--- src/rtl/shreg_norm_ctrl.sv ---
// Normalisation sequencer for a load/shift-right register: loads the operand,
// then shifts right until the upper half is zero or the shift limit is reached.
module shreg_norm_ctrl #(
  parameter int N         = 16,
  parameter int CNT_W     = 5,
  parameter int MAX_SHIFT = N / 2
) (
  input  logic             clk,
  input  logic             rst,
  input  logic             start,
  input  logic             half,
  input  logic             mid,
  output logic             ld,
  output logic             shr,
  output logic             busy,
  output logic             done,
  output logic [CNT_W-1:0] shift_cnt,
  output logic             mid_seen,
  output logic             ovf
);

  typedef enum logic [1:0] {
    IDLE  = 2'd0,
    LOAD  = 2'd1,
    SHIFT = 2'd2,
    DONE  = 2'd3
  } state_t;

  localparam logic [CNT_W-1:0] CNT_MAX = CNT_W'(MAX_SHIFT);

  state_t state;
  logic   at_limit;

  assign at_limit = (shift_cnt == CNT_MAX);

  // shr must act in the same cycle the register reports its flags, so it is
  // decoded from the current state rather than registered.
  assign shr = (state == SHIFT) && !half && !at_limit;

  always_ff @(posedge clk) begin
    if (!rst) begin
      state     <= IDLE;
      ld        <= 1'b0;
      busy      <= 1'b0;
      done      <= 1'b0;
      shift_cnt <= '0;
      mid_seen  <= 1'b0;
      ovf       <= 1'b0;
    end else begin
      ld   <= 1'b0;
      done <= 1'b0;
      case (state)
        IDLE: begin
          if (start) begin
            state     <= LOAD;
            ld        <= 1'b1;
            busy      <= 1'b1;
            shift_cnt <= '0;
            mid_seen  <= 1'b0;
            ovf       <= 1'b0;
          end
        end
        LOAD: begin
          state <= SHIFT;
        end
        SHIFT: begin
          if (mid) mid_seen <= 1'b1;
          if (half) begin
            state <= DONE;
            busy  <= 1'b0;
            done  <= 1'b1;
          end else if (at_limit) begin
            state <= DONE;
            busy  <= 1'b0;
            done  <= 1'b1;
            ovf   <= 1'b1;
          end else begin
            shift_cnt <= shift_cnt + 1'b1;
          end
        end
        DONE: begin
          state <= IDLE;
        end
        default: begin
          state <= IDLE;
          busy  <= 1'b0;
        end
      endcase
    end
  end

endmodule

--- config.mk ---
export PLATFORM = asap7
export DESIGN_NAME = shreg_norm_ctrl
export DESIGN_NICKNAME = d
export VERILOG_FILES = /design/src/rtl/shreg_norm_ctrl.sv
export SDC_FILE = /design/constraint.sdc
export NUM_CORES = 1
export LEC_CHECK = 0
export BUFFER_PORTS_ARGS = -buffer_cell BUFx2_ASAP7_75t_R
export CAP_MARGIN = 25
export CORE_MARGIN = 1
export CORE_UTILIZATION = 52
export CORNER = BC
export CTS_CLUSTER_SIZE = 14
export DETAILED_ROUTE_END_ITERATION = 6
export GPL_TIMING_DRIVEN = 0
export PLACE_DENSITY = 0.86
export RECOVER_POWER = 25
export SYNTH_ARGS = -nofsm -noshare
export SYNTH_HDL_FRONTEND = slang
export SYNTH_SLANG_ARGS = --single-unit
--- constraint.sdc ---
# times in ps, capacitances in fF
create_clock -name clk -period 190 [get_ports clk]
set_input_delay 28.5 -clock clk [delete_from_list [all_inputs] [get_ports clk]]
set_output_delay 28.5 -clock clk [all_outputs]
set_load 0.5 [all_outputs]
==> summary.md, run 1 <==
| Metric | Value |
|---|---|
| Largest fanout on the critical path | `7` |
| CP Cell Sequence | `INVx2, AND5x2, NOR2x2, BUFx2` |
| Clock transition at path regs | `16 ps` |
| Clk sink count | `12` |
| Pwr/cell area | `16700 nW/um^2` |
| Crit path launch type | `register` |
| Fin crit share | `0.968` |
| Placer congestion estimate | `0.536` |
| Initial DRC count | `20` |
| Adder-cell share of the synthesized area | `0` |
| Crit end category | `output port` |
| CP required | `approximately 160 ps` |
| Int Pwr | `0.139 mW` |
| CP max stage delay | `45 ps` |
| Buf+Inv Stages, Crit Path | `2` |
| Core ar. | `16.6 um^2` |
| Max cap viols | `0` |
| Register area share after synthesis | `0.390` |
| Crit-path slowest cell | `DFFHQNx1` |
| Mapped Cells | `73` |
| Simple-Gate Fraction of Synth Area | `0.305` |
| Total congestion overflow | `0` |
| Top Layer Used | `M5` |
| Netlist cell types | `23` |
| Leak | `around 7.2 nW` |
| HPWL after detailed placement | `127 um` |
| Synth Cell Area | `8.98 um^2` |
| Slew at the pin with the worst max-slew slack | `48.6 ps` |
| First-pass GRT wire length | `275 um` |
| Final instance area | `approximately 11 um^2` |
| Ports | `16` |
| Die Y | `6.16 um` |
| # rows | `15` |
| Antenna cells | `0` |
| Top delay family on crit path | `simple AND/OR/NAND/NOR gates` |
| CTS tree | `done` |
| Yosys warns | `1` |
| GRT Util Overall | `0.0606` |
| Final setup violation count | `0` |
| Seq pwr share | `0.557` |
| Crit Path Class | `reg2out` |
| Highest-count cells in the layout ignoring fill and taps | `19 x BUFx2, 15 x INVx1, 10 x DFFHQNx1` |
| Area growth, synth to finish | `26.3%` |
| Skew final | `1.92 ps` |
| Vias in the first global route | `677` |
| Max-slew headroom | `0.848` |
| Clock share of power | `0.275` |
| Largest family of logic cells by synthesized area | `simple AND/OR/NAND/NOR gates` |
| Commonest non-fill, non-tap cell in the layout | `BUFx2` |
| WL M3 | `78 um` |
| Vias/cell | `around 5.8` |
| Synth area leader | `DFFHQNx1` |
| Pin count of the biggest net entering global routing | `11` |
| Max VDD drop | `4450 uV` |
| Net Sw Frac | `0.266` |
| Cell Area, Placed | `10.9 um^2` |
| Remaining DRCs | `0` |
| Via count | `707` |
| RSZ-0062 raised after global routing | `no` |
| Routed length per instance | `1.34 um` |
| Fin. Hold Viols | `0` |
| FF+latch count, synth | `12` |
| Final Critical Period | `between 150 and 200 ps` |
| Outcome | `completed` |
| Initial core utilization | `0.540` |
| Net Count, Synth | `78` |
| Switch Pwr | `0.0505 mW` |
| Top area cells in the synthesized netlist | `DFFHQNx1 39%, INVx1 7.3%, AND2x2 6.8%, OA211x2 6.5%, AND3x1 3.9%` |
| Fmax | `between 5000 and 6000 MHz` |
| Proportion of netlist area held by the largest area contributor | `0.390` |
| Setup WS pre-CTS | `25.7 ps` |
| Xor and xnor area share after synthesis | `0` |
| Fillers | `just under 90` |
| Hold-fix buffers at CTS | `0` |
| Root Driver | `BUFx2` |
| Die ar. | `37.9 um^2` |
| Setup WS post-layout | `6.17 ps` |
| Worst min path class | `in2reg` |
| Setup tns final | `0 ps` |
| Routed length on M2 | `62 um` |
| Die X | `6.16 um` |
| Drt total wl | `164 um` |
| H-tree Lvls | `1` |
| CTS buffer count | `3` |
| Critical Path AT | `around 160 ps` |
| Complex-gate fraction of the synthesized area | `0.193` |
| Final ANT Viol Nets | `0` |
| Share of cells above drive strength 1 | `0.478` |
| Nets | `a little under 100` |
| Worst-Skew Late Latency | `30 ps` |
| Syn avg cell area | `around 0.12 um^2` |
| M4 WL | `14 um` |
| Max clock buf depth | `2` |
| Number of port buffers | `15` |
| Fin. max-slew vios | `0` |
| Comb pwr share | `0.168` |
| Router iterations before antenna repair | `2` |
final cells by class:
type                            instances  area [um^2]  area share
Inverter                               17        0.787      0.0694
Buffer                                  2        0.219      0.0193
Multi-Input combinational cell         42         4.53       0.400
Sequential cell                        12         3.53       0.311
Clock buffer                            3        0.219      0.0193
Tap cell                               30        0.875      0.0771
Timing Repair Buffer                   16         1.18       0.104
synth_stat cells:
master,instances
INVx1,15
DFFHQNx1,12
AND2x2,7
OA211x2,5
AND3x1,4
OR3x1,4
AO21x1,3
OA21x2,3
AO32x1,2
NAND3x1,2
NOR2x1,2
OAI21x1,2
OR5x1,2
AND4x1,1
AND4x2,1
AND5x2,1
AOI21x1,1
BUFx2,1
BUFx6f,1
INVx2,1
INVx3,1
OR2x2,1
OR4x1,1
logic make-up after synthesis:
group / count (synthesis)
AO/OA/AOI/OAI: 16
flip-flops: 12
buffers and inverters: 19
AND/OR/NAND/NOR: 26
per-stage QoR:
step	cells	util	power (mW)	hold slack [ps]
detailed placement	118	0.659	0.139	52.6
floorplan	73	-	0.130	34.2
global route	122	0.682	0.194	19.8
global placement	118	0.659	0.138	52.2
finish	122	0.682	0.190	19.8
CTS	121	0.673	0.187	19.4
registers in the layout (all words and copies together), names as in the netlist:
register	count
busy	1
mid_seen	1
ld	1
state	2
done	1
shift_cnt	5
ovf	1
worst register-to-register path, stage delays in order (launching register included):
cell,delay (ps)
DFFHQNx1,51
OR3x1,28
BUFx6f,17
OR5x1,35
NAND3x1,14
what timing repair did:
item                                    4_1_cts  5_1_grt
endpoints found under the setup margin        1        1
resized for setup                             1        2
setup buffers                                 0        1
pin swaps                                     0        0
final timing paths:
| path | startpoint | to | slack, ps | cells past startpoint |
|---|---|---|---|---|
| worst max register to register | state[1]$_SDFFE_PN0P_ | shift_cnt[4]$_SDFFE_PN0P_ | 35 | 4 |
| worst max-delay path | shift_cnt[3]$_SDFFE_PN0P_ | shr | 6 | 4 |
| worst min-delay path | rst | shift_cnt[2]$_SDFFE_PN0P_ | 20 | 3 |
| worst min register to register | shift_cnt[4]$_SDFFE_PN0P_ | shift_cnt[4]$_SDFFE_PN0P_ | 54 | 2 |
power groups by stage:
stage,Clock (mW),Combinational (mW),Sequential [mW]
CTS,0.0515,0.0296,0.106
detailed placement,0,0.0295,0.109
global placement,0,0.0292,0.109
global route,0.0549,0.0332,0.106
finish,0.0520,0.0319,0.106
floorplan,0,0.0216,0.109
routing by layer:
metal,vias to the layer above,global-route usage
M7,-,0
M3,33,0.120
M6,0,0
M2,373,0.112
M1,288,-
M5,0,0.0328
M4,13,0.0343
No activity file was read; power rests on OpenSTA's default activity.
==> run 2: changes to the inputs <==
- REMOVE_ABC_BUFFERS: not set -> 1
==> run 2 against run 1 <==
  * Wire length is 2.4% lower
  * Die area stayed put
  * Clock power hardly changed
  * Worst hold slack better by 0.90 ps
  * Count of clock-buffer cells in the layout stayed put
  * Flip-flop and latch count stayed put
  * Critical endpoint unchanged
  * Largest cell class unchanged
==> summary.md, run 2 (synthesis results as in run 1) <==
| Metric | Value |
|---|---|
| RSZ-0062 raised after global routing | `no (unchanged)` |
| R2R Setup Slk | `33 ps (was 35 ps)` |
| Vias/cell | `5.84 (was 5.80)` |
| M4 WL | `16 um (was 14 um)` |
| Commonest non-fill, non-tap cell in the layout | `BUFx2 (unchanged)` |
| Crit end category | `output port (unchanged)` |
| WL M3 | `70 um (was 78 um)` |
| Fmax | `5450 MHz (was 5440 MHz)` |
| H-tree Lvls | `1 (unchanged)` |
| Initial core utilization | `0.540 (unchanged)` |
| Finished Layout Cells | `122 (unchanged)` |
| Fin Hold WS | `20.7 ps (was 19.8 ps)` |
| Crit Path Class | `reg2out (unchanged)` |
| Pin count of the biggest net entering global routing | `14 (was 11)` |
| Placer congestion estimate | `0.485 (was 0.536)` |
| Pwr Total | `0.189 mW (was 0.190 mW)` |
| Routed length on M2 | `63 um (was 62 um)` |
| Reg2Reg Depth | `3 (was 4)` |
| CP required | `162 ps (about the same)` |
| Max reg flops | `5 (unchanged)` |
| Outcome | `completed (unchanged)` |
| HPWL after detailed placement | `114 um (was 127 um)` |
| Via count | `713 (was 707)` |
| Vias in the first global route | `663 (was 677)` |
| CP max stage delay | `53 ps (was 45 ps)` |
| Reg-to-reg startpoint | `state[1]$_SDFFE_PN0P_ (unchanged)` |
| Setup tns final | `0 ps (unchanged)` |
| Final ANT Viol Nets | `0 (unchanged)` |
| Cell Area, Placed | `10.7 um^2 (was 10.9 um^2)` |
| Final Critical Period | `183 ps (was 184 ps)` |
| Stages on worst setup path | `3 (was 4)` |
| Crit path launch type | `register (unchanged)` |
| Worst min path class | `in2reg (unchanged)` |
| Remaining DRCs | `0 (unchanged)` |
| Routed length per instance | `1.31 um (was 1.34 um)` |
| Largest fanout on the critical path | `7 (unchanged)` |
| Max clock buf depth | `2 (unchanged)` |
| Critical Path AT | `155 ps (about the same)` |
| Final instance area | `11.3 um^2 (about the same)` |
| CTS tree | `done (unchanged)` |
| Top delay family on crit path | `simple AND/OR/NAND/NOR gates (unchanged)` |
| Fin crit share | `0.965 (was 0.968)` |
| Total congestion overflow | `0 (unchanged)` |
| Share of cells above drive strength 1 | `0.478 (unchanged)` |
| Crit-path slowest cell | `DFFHQNx1 (unchanged)` |
| Core ar. | `16.6 um^2 (unchanged)` |
| Area growth, synth to finish | `25.8% (was 26.3%)` |
| Fillers | `88 (unchanged)` |
| # placed instances | `116 (was 118)` |
| Leak | `7.10 nW (was 7.17 nW)` |
| Fin. Hold Viols | `0 (unchanged)` |
| Buf+Inv Stages, Crit Path | `1 (was 2)` |
| Die X | `6.16 um (unchanged)` |
| Max-slew headroom | `0.844 (was 0.848)` |
| # rows | `15 (unchanged)` |
| Pwr/cell area | `16700 nW/um^2 (about the same)` |
| Ports | `16 (unchanged)` |
| Reg with most FFs | `shift_cnt (unchanged)` |
| Drt total wl | `160 um (was 164 um)` |
| Number of port buffers | `15 (unchanged)` |
| CP endpoint | `shr (unchanged)` |
| Max VDD drop | `3580 uV (was 4450 uV)` |
| Clk sink count | `12 (unchanged)` |
| CP Cell Sequence | `AND5x2, NOR2x2, BUFx2 (was INVx2, AND5x2, NOR2x2, BUFx2)` |
| Max cap viols | `0 (unchanged)` |
| First-pass GRT wire length | `257 um (was 275 um)` |
| Skew final | `1.59 ps (was 1.92 ps)` |
| Root Driver | `BUFx2 (unchanged)` |
| Top Registers | `shift_cnt (5), state (2) (unchanged)` |
| Clock transition at path regs | `16 ps (about the same)` |
| Initial DRC count | `15 (was 20)` |
| Antenna cells | `0 (unchanged)` |
| Die Y | `6.16 um (unchanged)` |
| CTS buffer count | `3 (unchanged)` |
| Fin. max-slew vios | `0 (unchanged)` |
| CP startpoint | `shift_cnt[0]$_SDFFE_PN0P_ (was shift_cnt[3]$_SDFFE_PN0P_)` |
| Nets | `99 (unchanged)` |
| GRT Util Overall | `0.0576 (was 0.0606)` |
| Die ar. | `37.9 um^2 (unchanged)` |
| Worst-Skew Late Latency | `30 ps (about the same)` |
| Reg2reg end | `shift_cnt[4]$_SDFFE_PN0P_ (unchanged)` |
| Router iterations before antenna repair | `2 (unchanged)` |
| Highest-count cells in the layout ignoring fill and taps | `18 x BUFx2, 15 x INVx1, 11 x DFFHQNx1 (was 19 x BUFx2, 15 x INVx1, 10 x DFFHQNx1)` |
| Slew at the pin with the worst max-slew slack | `50.0 ps (was 48.6 ps)` |
| Final setup violation count | `0 (unchanged)` |
-- run 2: cell count changes in the layout (fill, tap and decap cells not counted) --
cell,before,now
DFFHQNx2,2,1
OR3x1,4,3
DFFHQNx1,10,11
BUFx3,1,3
BUFx2,19,18
OR3x2,0,1
BUFx6f,1,0
-- run 2: timing repair --
action / 4_1_cts / 5_1_grt
setup buffers: 0 / 3
pin swaps: 0 / 0
setup endpoints to repair: 1 / 1
resized for setup: 2 / 1
hold buffers: 0 / 0
-- run 2: where the power goes --
group          total, mW  switching, mW  internal, mW  leakage [nW]
sequential         0.106        0.00431         0.101          2.00
combinational     0.0312         0.0152        0.0160          4.97
clock             0.0521         0.0307        0.0214         0.130
total              0.189         0.0502         0.139          7.10
-- run 2: final cells by class --
| cell class | count | area (um^2) | share of cell area |
|---|---|---|---|
| Multi-Input combinational cell | 42 | 4.55 | 0.403 |
| Inverter | 17 | 0.787 | 0.0697 |
| Tap cell | 30 | 0.875 | 0.0774 |
| Timing Repair Buffer | 18 | 1.36 | 0.120 |
| Clock buffer | 3 | 0.219 | 0.0194 |
| Sequential cell | 12 | 3.51 | 0.311 |
-- run 2: through the flow --
step | worst slack, ps | utilization
global route | 2.15 | 0.680
finish | 6.67 | 0.680
CTS | 2.66 | 0.661
global placement | 20.3 | 0.646
floorplan | 27.0 | -
detailed placement | 20.0 | 0.646
-- run 2: per-layer routing --
metal / vias to the layer above / part of all wire / track usage
M6: 0 / 0 / 0
M1: 288 / - / -
M3: 42 / 0.44 / 0.103
M7: - / 0 / 0
M2: 371 / 0.39 / 0.117
M5: 0 / 0.056 / 0.0388
M4: 12 / 0.10 / 0.0284
-- run 2: worst min path at each step --
stage / to / cells past startpoint / startpoint
after floorplan: shift_cnt[1]$_SDFFE_PN0P_ / 1 / rst
after global placement: shift_cnt[4]$_SDFFE_PN0P_ / 2 / shift_cnt[4]$_SDFFE_PN0P_
after detailed placement: shift_cnt[4]$_SDFFE_PN0P_ / 2 / shift_cnt[4]$_SDFFE_PN0P_
after CTS: done$_SDFF_PN0_ / 2 / half
after global routing: done$_SDFF_PN0_ / 2 / half
final: done$_SDFF_PN0_ / 2 / half
==> run 3: changes to the inputs <==
- CTS_BUF_LIST: not set -> BUFx8_ASAP7_75t_R BUFx16f_ASAP7_75t_R
==> run 3 against run 2 <==
  * Fmax decreased by 0.31%
  * Non-clock buffer count unchanged
  * Flip-flop and latch count did not move
  * Utilization grew 1.8 points
  * Count of clock-buffer cells in the layout unchanged
  * Setup slack got worse by 0.58 ps
  * Sequential share of layout area fell by 0.82 points
  * Via count shrank 2.7%
  * Design area grew 2.7%
  * Sequential power is essentially flat
==> summary.md, run 3 (synthesis results as in run 1) <==
| Metric | Value |
|---|---|
| # rows | `15 (unchanged)` |
| Fin. Hold Viols | `0 (unchanged)` |
| Remaining DRCs | `0 (unchanged)` |
| Share of cells above drive strength 1 | `0.478 (unchanged)` |
| Max cap viols | `0 (unchanged)` |
| CP max stage delay | `51 ps (was 53 ps)` |
| CTS buffer count | `3 (unchanged)` |
| GRT Util Overall | `0.0567 (was 0.0576)` |
| Fin. max-slew vios | `0 (unchanged)` |
| Skew final | `0.818 ps (was 1.59 ps)` |
| Register Area | `3.51 um^2 (unchanged)` |
| Pwr Total | `0.241 mW (was 0.189 mW)` |
| Pwr/cell area | `20800 nW/um^2 (was 16700 nW/um^2)` |
| Clock transition at path regs | `9 ps (was 16 ps)` |
| Critical Path AT | `155 ps (about the same)` |
| Largest fanout on the critical path | `7 (unchanged)` |
| CTS tree | `done (unchanged)` |
| Die Y | `6.16 um (unchanged)` |
| Top delay family on crit path | `simple AND/OR/NAND/NOR gates (unchanged)` |
| Crit Path Class | `reg2out (unchanged)` |
| Reg with most FFs | `shift_cnt (unchanged)` |
| Max reg flops | `5 (unchanged)` |
| Pin count of the biggest net entering global routing | `14 (unchanged)` |
| Slew at the pin with the worst max-slew slack | `47.8 ps (was 50.0 ps)` |
| First-pass GRT wire length | `256 um (was 257 um)` |
| Worst min path class | `in2reg (unchanged)` |
| Die X | `6.16 um (unchanged)` |
| Max clock buf depth | `2 (unchanged)` |
| Area growth, synth to finish | `29.2% (was 25.8%)` |
| Number of port buffers | `15 (unchanged)` |
| Fin util | `0.698 (was 0.680)` |
| Setup WS post-layout | `6.09 ps (was 6.67 ps)` |
| Outcome | `completed (unchanged)` |
| Vias in the first global route | `666 (was 663)` |
| Placer congestion estimate | `0.485 (unchanged)` |
| Nets | `99 (unchanged)` |
| Routed length per instance | `1.28 um (was 1.31 um)` |
| Antenna cells | `0 (unchanged)` |
| Drt total wl | `156 um (was 160 um)` |
| CP Cell Sequence | `AND5x2, NOR2x2, BUFx2 (unchanged)` |
| Final setup violation count | `0 (unchanged)` |
| CP required | `162 ps (about the same)` |
| Crit-path slowest cell | `DFFHQNx1 (unchanged)` |
| Router iterations before antenna repair | `2 (unchanged)` |
| Crit path launch type | `register (unchanged)` |
| Setup tns final | `0 ps (unchanged)` |
| Via count | `694 (was 713)` |
| Setup WS pre-CTS | `20.0 ps (unchanged)` |
| Worst-Skew Late Latency | `32 ps (was 30 ps)` |
| H-tree Lvls | `1 (unchanged)` |
| Leak | `7.43 nW (was 7.10 nW)` |
| Fillers | `85 (was 88)` |
| Max-slew headroom | `0.851 (was 0.844)` |
| Total congestion overflow | `0 (unchanged)` |
| Final Critical Period | `184 ps (was 183 ps)` |
| Buf+Inv Stages, Crit Path | `1 (unchanged)` |
| Initial core utilization | `0.540 (unchanged)` |
| RSZ-0062 raised after global routing | `no (unchanged)` |
| Clk sink count | `12 (unchanged)` |
| Highest-count cells in the layout ignoring fill and taps | `15 x INVx1, 15 x BUFx2, 11 x DFFHQNx1 (was 18 x BUFx2, 15 x INVx1, 11 x DFFHQNx1)` |
| Vias/cell | `5.69 (was 5.84)` |
| Root Driver | `BUFx8 (was BUFx2)` |
| Crit end category | `output port (unchanged)` |
| Max VDD drop | `5110 uV (was 3580 uV)` |
| Top Registers | `shift_cnt (5), state (2) (unchanged)` |
| Fin crit share | `0.968 (was 0.965)` |
| Die ar. | `37.9 um^2 (unchanged)` |
| Initial DRC count | `8 (was 15)` |
| Core ar. | `16.6 um^2 (unchanged)` |
| Hold-fix buffers at CTS | `0 (unchanged)` |
| Fmax | `5440 MHz (was 5450 MHz)` |
| Area of the multi-input gates | `4.55 um^2 (unchanged)` |
| HPWL after detailed placement | `114 um (unchanged)` |
| Ports | `16 (unchanged)` |
| Final ANT Viol Nets | `0 (unchanged)` |
[run 3: power by group]
group | internal [mW] | total [mW] | switching [mW]
registers | 0.102 | 0.107 | 0.00428
clock network | 0.0713 | 0.104 | 0.0325
logic | 0.0160 | 0.0310 | 0.0150
total | 0.190 | 0.241 | 0.0517
[run 3: final timing paths]
kind,startpoint,endpoint,slack [ps],cells after the start
setup / recovery,shift_cnt[0]$_SDFFE_PN0P_,shr,6,3
hold / removal,half,done$_SDFF_PN0_,20,2
setup reg to reg,state[0]$_SDFFE_PN0P_,shift_cnt[4]$_SDFFE_PN0P_,35,4
hold reg to reg,shift_cnt[4]$_SDFFE_PN0P_,shift_cnt[4]$_SDFFE_PN0P_,54,2
[run 3: timing repair]
| item | 4_1_cts | 5_1_grt |
|---|---|---|
| setup buffers | 0 | 3 |
| setup endpoints to repair | 1 | 1 |
| gates resized for setup | 2 | 1 |
[run 3: final cells by class]
class | count | share of cell area
Multi-Input combinational cell | 42 | 0.392
Sequential cell | 12 | 0.303
Timing Repair Buffer | 18 | 0.117
Tap cell | 30 | 0.0754
Inverter | 17 | 0.0678
Clock buffer | 3 | 0.0452
[run 3: per-stage QoR]
stage / hold slack (ps) / area, um^2 / instances
global route: 20.5 / 11.6 / 122
floorplan: 28.7 / 8.76 / 71
finish: 20.0 / 11.6 / 122
global placement: 52.6 / 10.7 / 116
CTS: 20.0 / 11.3 / 119
detailed placement: 53.3 / 10.7 / 116
[run 3: per-layer routing]
layer,wire length [um],track usage
M4,19,0.0284
M5,8,0.0352
M3,67,0.101
M2,60,0.118
M7,0,0
M6,0,0
